==> src/rtl/hub75_capture.sv <==
`default_nettype none
// ============================================================================
//  Module      : hub75_capture
//  Description : HUB75 receive-side panel model. Oversamples the driver's
//                shift clock, latch and data lanes, rebuilds each latched row
//                pair and writes it into an external frame memory.
//  Revision    : 1.0 - initial release
// ============================================================================
module hub75_capture #(
    parameter int COLS     = 64,
    parameter int ROW_BITS = 4
) (
    input  logic                           clk,
    input  logic                           rst,
    input  logic                           A,
    input  logic                           B,
    input  logic                           C,
    input  logic                           D,
    input  logic                           R0,
    input  logic                           G0,
    input  logic                           B0,
    input  logic                           R1,
    input  logic                           G1,
    input  logic                           B1,
    input  logic                           clk_shft,
    input  logic                           LAT,
    input  logic                           OE,
    output logic                           wr_en,
    output logic [ROW_BITS+$clog2(COLS):0] wr_addr,
    output logic [2:0]                     wr_data,
    output logic                           frame_done,
    output logic                           oe_active,
    output logic                           len_err,
    output logic                           overrun
);

    localparam int                  CW       = $clog2(COLS);
    localparam int                  NIN      = 13;
    localparam logic [CW-1:0]       COL_LAST = CW'(COLS - 1);
    localparam logic [CW:0]         CNT_FULL = (CW+1)'(COLS);
    localparam logic [CW:0]         CNT_MAX  = (CW+1)'(2 * COLS - 1);
    localparam logic [ROW_BITS-1:0] ROW_LAST = '1;

    typedef enum logic [1:0] {
        S_IDLE    = 2'd0,
        S_DUMP_UP = 2'd1,
        S_DUMP_LO = 2'd2
    } state_t;

    // Input bundle layout: [3:0] row {D,C,B,A}, [9:4] pixel {R0,G0,B0,R1,G1,B1},
    // [10] clk_shft, [11] LAT, [12] OE
    logic [NIN-1:0]          in_raw;
    logic [NIN-1:0]          sync1_q;
    logic [NIN-1:0]          sync2_q;
    logic [1:0]              sync3_q;

    logic                    shft_rise;
    logic                    lat_rise;
    logic [ROW_BITS-1:0]     row_in;
    logic [5:0]              pix_in;

    logic [COLS-1:0][5:0]    shreg_q;
    logic [COLS-1:0][5:0]    shreg_d;
    logic [COLS-1:0][5:0]    rowbuf_q;
    logic [CW:0]             cnt_q;
    logic [CW:0]             cnt_inc;
    logic [CW:0]             cnt_now;

    state_t                  state_q;
    logic [CW-1:0]           col_q;
    logic [ROW_BITS-1:0]     row_q;

    logic                    wr_en_q;
    logic [ROW_BITS+CW:0]    wr_addr_q;
    logic [2:0]              wr_data_q;
    logic                    frame_done_q;
    logic                    oe_active_q;
    logic                    len_err_q;
    logic                    overrun_q;

    assign in_raw = {OE, LAT, clk_shft, R0, G0, B0, R1, G1, B1, D, C, B, A};

    // Two-flop synchronizer for every input, plus a third delayed copy of the
    // two strobes so their edges line up with the stage-2 data and address
    always_ff @(posedge clk or posedge rst) begin
        if (rst) begin
            sync1_q <= '0;
            sync2_q <= '0;
            sync3_q <= '0;
        end else begin
            sync1_q <= in_raw;
            sync2_q <= sync1_q;
            sync3_q <= sync2_q[11:10];
        end
    end

    assign row_in    = sync2_q[ROW_BITS-1:0];
    assign pix_in    = sync2_q[9:4];
    assign shft_rise = sync2_q[10] & ~sync3_q[0];
    assign lat_rise  = sync2_q[11] & ~sync3_q[1];

    // Newest pixel enters column 0; the count saturates instead of wrapping
    always_comb begin
        shreg_d = shreg_q;
        if (shft_rise) begin
            shreg_d = {shreg_q[COLS-2:0], pix_in};
        end
        cnt_inc = (cnt_q == CNT_MAX) ? cnt_q : cnt_q + 1'b1;
        cnt_now = shft_rise ? cnt_inc : cnt_q;
    end

    // Shift register runs freely, independent of the dump in progress
    always_ff @(posedge clk or posedge rst) begin
        if (rst) begin
            shreg_q <= '0;
        end else begin
            shreg_q <= shreg_d;
        end
    end

    // Latch acceptance, row dump sequencing and registered write-port outputs.
    // The accepting cycle already issues the column-0 write so the burst starts
    // the cycle after the latch edge and runs 2*COLS cycles back to back.
    always_ff @(posedge clk or posedge rst) begin
        if (rst) begin
            state_q      <= S_IDLE;
            col_q        <= '0;
            row_q        <= '0;
            rowbuf_q     <= '0;
            cnt_q        <= '0;
            wr_en_q      <= 1'b0;
            wr_addr_q    <= '0;
            wr_data_q    <= '0;
            frame_done_q <= 1'b0;
            len_err_q    <= 1'b0;
            overrun_q    <= 1'b0;
            oe_active_q  <= 1'b0;
        end else begin
            wr_en_q      <= 1'b0;
            frame_done_q <= 1'b0;
            oe_active_q  <= ~sync2_q[12];
            if (shft_rise) begin
                cnt_q <= cnt_inc;
            end
            case (state_q)
                S_IDLE: begin
                    if (lat_rise) begin
                        rowbuf_q  <= shreg_d;
                        row_q     <= row_in;
                        cnt_q     <= '0;
                        if (cnt_now != CNT_FULL) begin
                            len_err_q <= 1'b1;
                        end
                        wr_en_q   <= 1'b1;
                        wr_addr_q <= {1'b0, row_in, {CW{1'b0}}};
                        wr_data_q <= shreg_d[0][5:3];
                        col_q     <= CW'(1);
                        state_q   <= S_DUMP_UP;
                    end
                end
                S_DUMP_UP: begin
                    if (lat_rise) begin
                        overrun_q <= 1'b1;
                    end
                    wr_en_q   <= 1'b1;
                    wr_addr_q <= {1'b0, row_q, col_q};
                    wr_data_q <= rowbuf_q[col_q][5:3];
                    if (col_q == COL_LAST) begin
                        col_q   <= '0;
                        state_q <= S_DUMP_LO;
                    end else begin
                        col_q   <= col_q + 1'b1;
                    end
                end
                S_DUMP_LO: begin
                    if (lat_rise) begin
                        overrun_q <= 1'b1;
                    end
                    wr_en_q   <= 1'b1;
                    wr_addr_q <= {1'b1, row_q, col_q};
                    wr_data_q <= rowbuf_q[col_q][2:0];
                    if (col_q == COL_LAST) begin
                        col_q        <= '0;
                        frame_done_q <= (row_q == ROW_LAST);
                        state_q      <= S_IDLE;
                    end else begin
                        col_q        <= col_q + 1'b1;
                    end
                end
                default: begin
                    state_q <= S_IDLE;
                end
            endcase
        end
    end

    assign wr_en      = wr_en_q;
    assign wr_addr    = wr_addr_q;
    assign wr_data    = wr_data_q;
    assign frame_done = frame_done_q;
    assign oe_active  = oe_active_q;
    assign len_err    = len_err_q;
    assign overrun    = overrun_q;

endmodule
`default_nettype wire

==> config.mk <==
export PLATFORM = ihp-sg13g2
export DESIGN_NAME = hub75_capture
export DESIGN_NICKNAME = d
export VERILOG_FILES = /design/src/rtl/hub75_capture.sv
export SDC_FILE = /design/constraint.sdc
export NUM_CORES = 2
export LEC_CHECK = 0
export BUFFER_PORTS_ARGS = -buffer_cell sg13g2_buf_2
export CAP_MARGIN = 0
export CORE_MARGIN = 20
export CORE_UTILIZATION = 34
export DETAILED_ROUTE_END_ITERATION = 12
export MAX_ROUTING_LAYER = Metal4
export PLACE_DENSITY_LB_ADDON = 0.12
export RECOVER_POWER = 50
export SETUP_SLACK_MARGIN = 0.5
export SYNTH_ARGS = -nofsm -noshare
export SYNTH_HDL_FRONTEND = slang
export SYNTH_SLANG_ARGS = --single-unit
export TNS_END_PERCENT = 1
==> constraint.sdc <==
create_clock -name clk -period 21.6 [get_ports clk]
set_input_delay 4.32 -clock clk [delete_from_list [all_inputs] [get_ports clk]]
set_output_delay 4.32 -clock clk [all_outputs]
set_load 0.01 [all_outputs]
## Word level (Yosys, flattened, before mapping)

Index checks and enable logic that the tools add are counted.

- Flip-flop bits (word level): 834
- Bits in latches: 0
- Bits in writable memories: 0
- Memory bits (read-only): 0
- Input port bits: 15
- Output and inout bits: 19
- Logic and storage cells: 191
- Memories kept: 0

- Add/sub/neg operators: 2
- Multiply operators: 0
- Div/mod/pow operators: 0
- Order comparisons: 1
- Equality and inequality tests: 9
- Shifts and indexed selects: 0
- Mux-type cells: 22
- Bitwise operators: 5
- Reductions and logical operators: 10

Operator list:

| cell | number |
|---|---|
| 2-to-1 mux 384 bit | 1 |
| binary-select mux 6 bit (select 6 bit) | 1 |
| case mux 11 bit (3 select lines) | 1 |
| 2-to-1 mux 7 bit | 4 |
| 2-to-1 mux 6 bit | 3 |
| case mux 6 bit (2 select lines) | 1 |
| 2-to-1 mux 11 bit | 1 |
| case mux 3 bit (3 select lines) | 1 |
| AND reduction 2 bit | 4 |
| adder 7 x 1 -> 7 bit, second input constant | 1 |
| equality test 7 bit, second input constant | 1 |
| < comparator 6 x 7 -> 1 bit, second input constant | 1 |
| inequality test 7 bit, second input constant | 1 |
| adder 6 x 1 -> 6 bit, second input constant | 1 |
| equality test 6 bit, second input constant | 1 |
| 2-to-1 mux 2 bit | 3 |
| inequality test 2 bit, second input constant | 3 |
| case mux 2 bit (3 select lines) | 1 |
| AND reduction 3 bit | 2 |
| equality test 4 bit, second input constant | 1 |
| 2-to-1 mux 1 bit | 3 |
| 2-to-1 mux 3 bit | 1 |
| inverter 1 bit | 3 |
| nonzero test 3 bit | 1 |
| 7 further kinds | 8 |

## Logic depth before layout (Yosys ltp)

- Word-level depth: 5
- Gate-level depth with buffers: 10
- Depth with buffers taken out: 7

## Worst setup path after synthesis

Ideal clock, no wire load.

- Path type: reg-to-output
- Start point: reg wr_data_q[0] (netlist: wr_data[0])
- End point: out wr_data[0]
- Data arrival time: 0.191 ns
- Required time: 17.280 ns
- Path slack: 17.089 ns
- Stages on the path, launching flop included: 1
- Buffers on the path: 0
- Cell sequence: dfrbpq_1

RTL lines:

| element | line | RTL |
|---|---|---|
| start, declared | 75 | `logic [2:0] wr_data_q;` |
| start signal, assigned | 156 | `wr_data_q <= shreg_d[0][5:3];` |
| start signal, assigned | 167 | `wr_data_q <= rowbuf_q[col_q][5:3];` |
| start signal, assigned | 181 | `wr_data_q <= rowbuf_q[col_q][2:0];` |
| end, declared | 30 | `output logic [2:0] wr_data,` |

No word-level cell between the ends.

==> metrics.cfg <==
[sta]
rsz0062_at_grt = false
fmax_mhz = 150
hold_violations = 0
drv_fanout = 1
finalSetupViolations = 0
fin_crit_sh_pct = 30.9
min_period_ps = 6670
tightest_slew_ps = 771
setup_ws_ps = 14930
finalSetupTns_ps = 0
clock_skew_ps = 11.7
slew_headroom_pct = 69.2
drv_slew = 0

[clock_network]
clock_path_buffers = 3
cts_setup_buffers = 0
cts.sinks = 834
cts_resized = 0
clk_pin_slew_ps = 20
cts_root_buffer = buf_16
h-tree-depth = 4
hold_buffers = 0
insertion_delay_ps = 360
cts_buffers = 122
cts_tree = built

[global_routing]
grt_max_degree = 17
first_global_vias = 21600
track_usage_pct = 8.52
grt_pass1_wl_um = 163000
grt_overflow = 0
antenna_found_initial = 0

[critical_path]
cp_slowest_cell = buf_1
arrival_ps = 6840
criticalPathCategory = in2async
critPathRequiredTime_ps = 21770
r2r-end = rowbuf_q[91]$_DFFE_PP0P_
critPathLaunchType = primary input
crit_buf_inv = 12
cp_max_fo = 8
crit_path_end_kind = asynchronous set/reset pin
critical-path-top-delay-family = buffers and inverters
cpPeakStageDelay_ps = 270
critical_path.most_common_cell = buf_1
reg2reg_depth = 10
r2r_setup_slack_ps = 18630
path_cells = buf_2 -> inv_1 -> buf_1 -> buf_1 -> buf_1 -> buf_1 -> buf_1 -> buf_1 -> buf_1 -> buf_1 -> buf_1 -> buf_1
reg2reg_from = sync2_q[11]$_DFF_PP0_

[final_layout]
area_growth_pct = 9.90
drive_gt1_share_pct = 6.55
final_common_cell = dfrbpq_1
n_antenna_cell = 0
mostFrequentLayoutCells = 834 x dfrbpq_1, 798 x mux2_1, 324 x buf_1
fin_nets = 2575
fillCellCount = 10700

[hold_path]
min_path_cells = 0
worstHoldPathType = reg2reg
whs_endpoint = sync2_q[3]$_DFF_PP0_
min_from = sync1_q[3]$_DFF_PP0_

[logic_synthesis]
synth-main-ff-cell = dfrbpq_1
synth.ff_latch_count = 834
synth_top_area_share_pct = 64.2
ys_seq_area_share_pct = 64.2
netlist_area_um2 = 63700
syn-mean-instance-area_um2 = 28.4
synth_area_leaders = dfrbpq_1 64%, mux2_1 23%, mux4_1 4.0%, buf_2 1.3%, o21ai_1 1.2%
synth.distinct_cells = 33
syn_nets = 2258
netlist_instances = 2243
yosys_warnings = 1
yosysTopAreaCell = dfrbpq_1

[outcome]
failed_checks = fanout limit
status = complete, but fails checks

[detailed_routing]
routed_wl_um = 106000
via_count = 18400
drtIter0Drc = 610
wl_per_cell_um = 41.4
drtPass1Iterations = 4
detail-route-antenna-nets = 0
routed_via_density = 7.18
drc = 0

[floorplanning]
die-height_um = 473
rows = 113
nWellTaps = 0
start_util_pct = 34.5
die_area_um2 = 223000
die_w_um = 473
core_area_um2 = 185000
ios = 34

[pwr]
power_density_nw_per_um2 = 62.4
internal-power_w = 0.00351
pwr-share-comb_pct = 15.3
leakagePower_nw = 7680
share_seq_of_total_power_pct = 54.3
p_sw_share_pct = 19.4
power.clock.fraction_pct = 30.4
switchingPower_w = 0.000848
ir_drop_uv = 733

[job]
drv_cap = 0

[place]
globalplace.congestion = 0.564
io_buffers = 33
post-place-ws_ps = 14540
hpwl_um = 77700

how the worst max path moves through the flow:
stage | from | end | slack (ps) | depth (start not counted)
2_1_floorplan | rst | cnt_q[0]$_DFF_PP0_ | 3100 | 1
3_3_place_gp | rst | rowbuf_q[13]$_DFFE_PP0P_ | 14620 | 12
3_5_place_dp | rst | shreg_q[13]$_DFF_PP0_ | 14540 | 12
4_1_cts | rst | rowbuf_q[1]$_DFFE_PP0P_ | 15010 | 12
5_1_grt | rst | rowbuf_q[1]$_DFFE_PP0P_ | 14770 | 12
6_report | rst | shreg_q[19]$_DFF_PP0_ | 14930 | 12
flip-flops by register name (all words and copies together), names as in the netlist:
signal	flops
wr_en	1
shreg_q	384
sync2_q	13
wr_addr	11
cnt_q	7
row_q	4
len_err	1
frame_done	1
wr_data	3
col_q	6
oe_active	1
sync3_q	2
state_q	2
rowbuf_q	384
sync1_q	13
overrun	1
layer usage:
layer	track usage [%]	routed length (µm)	vias up
Metal1	-	-	9537
Metal2	14.2	54400	8804
Metal3	10.8	50900	79
Metal4	0	818	0
Metal5	-	0	-
Yosys cell counts (2+ instances only):
cell and count:
dfrbpq_1 834, mux2_1 798, buf_2 91, o21ai_1 84, mux4_1 66, nand2b_1 63, nor2_1 38, buf_4 28
a221oi_1 26, nand2_1 25, a22oi_1 23, nand3_1 21, buf_8 18, nor3_1 18, a21oi_1 17, buf_1 16
inv_1 15, buf_16 10, or2_1 9, a21o_1 7, or3_1 6, nor4_1 5, nand4_1 4, nor2_2 4
nor2b_1 4, and4_1 3, and2_1 2, and3_1 2, inv_2 2
through the flow:
step | cell area, µm² | total power, W | util [%] | cells | hold slack (ps)
after floorplan | 63700 | 0.00302 | - | 2243 | 184
after global placement | 64100 | 0.00307 | 34.7 | 2436 | 185
after detailed placement | 64100 | 0.00307 | 34.7 | 2436 | 186
after CTS | 70000 | 0.00440 | 37.9 | 2566 | 177
after global routing | 70000 | 0.00452 | 37.9 | 2566 | 181
final | 70000 | 0.00437 | 37.9 | 2566 | 185
area by class of cell:
class / instances / area [µm²] / share of cell area, %
flip-flops and latches: 834 / 40900 / 58.4
multi-input cells: 1229 / 20500 / 29.3
clock buffers: 130 / 5900 / 8.43
repair buffers: 356 / 2640 / 3.78
inverters: 17 / 94.3 / 0.135
power groups by stage:
stage	clock network (W)	registers [W]	logic, W
2_1_floorplan	0	0.00246	0.000561
3_3_place_gp	0	0.00239	0.000685
3_5_place_dp	0	0.00239	0.000684
4_1_cts	0.00134	0.00237	0.000687
5_1_grt	0.00140	0.00239	0.000735
6_report	0.00133	0.00237	0.000669
cell families (layout without fill, tap and decap cells):
family                    count (synthesis)  in the layout  share of synthesized area [%]
xor gates and xnor gates                  1              1                         0.0228
buffers and inverters                   180            503                           3.65
AOI/OAI and AO/OA                       157            157                           2.56
and+or+nand+nor                         207            207                           2.90
DFF                                     834            834                           64.2
muxes                                   864            864                           26.7
Power figures use the tool's default switching activity.
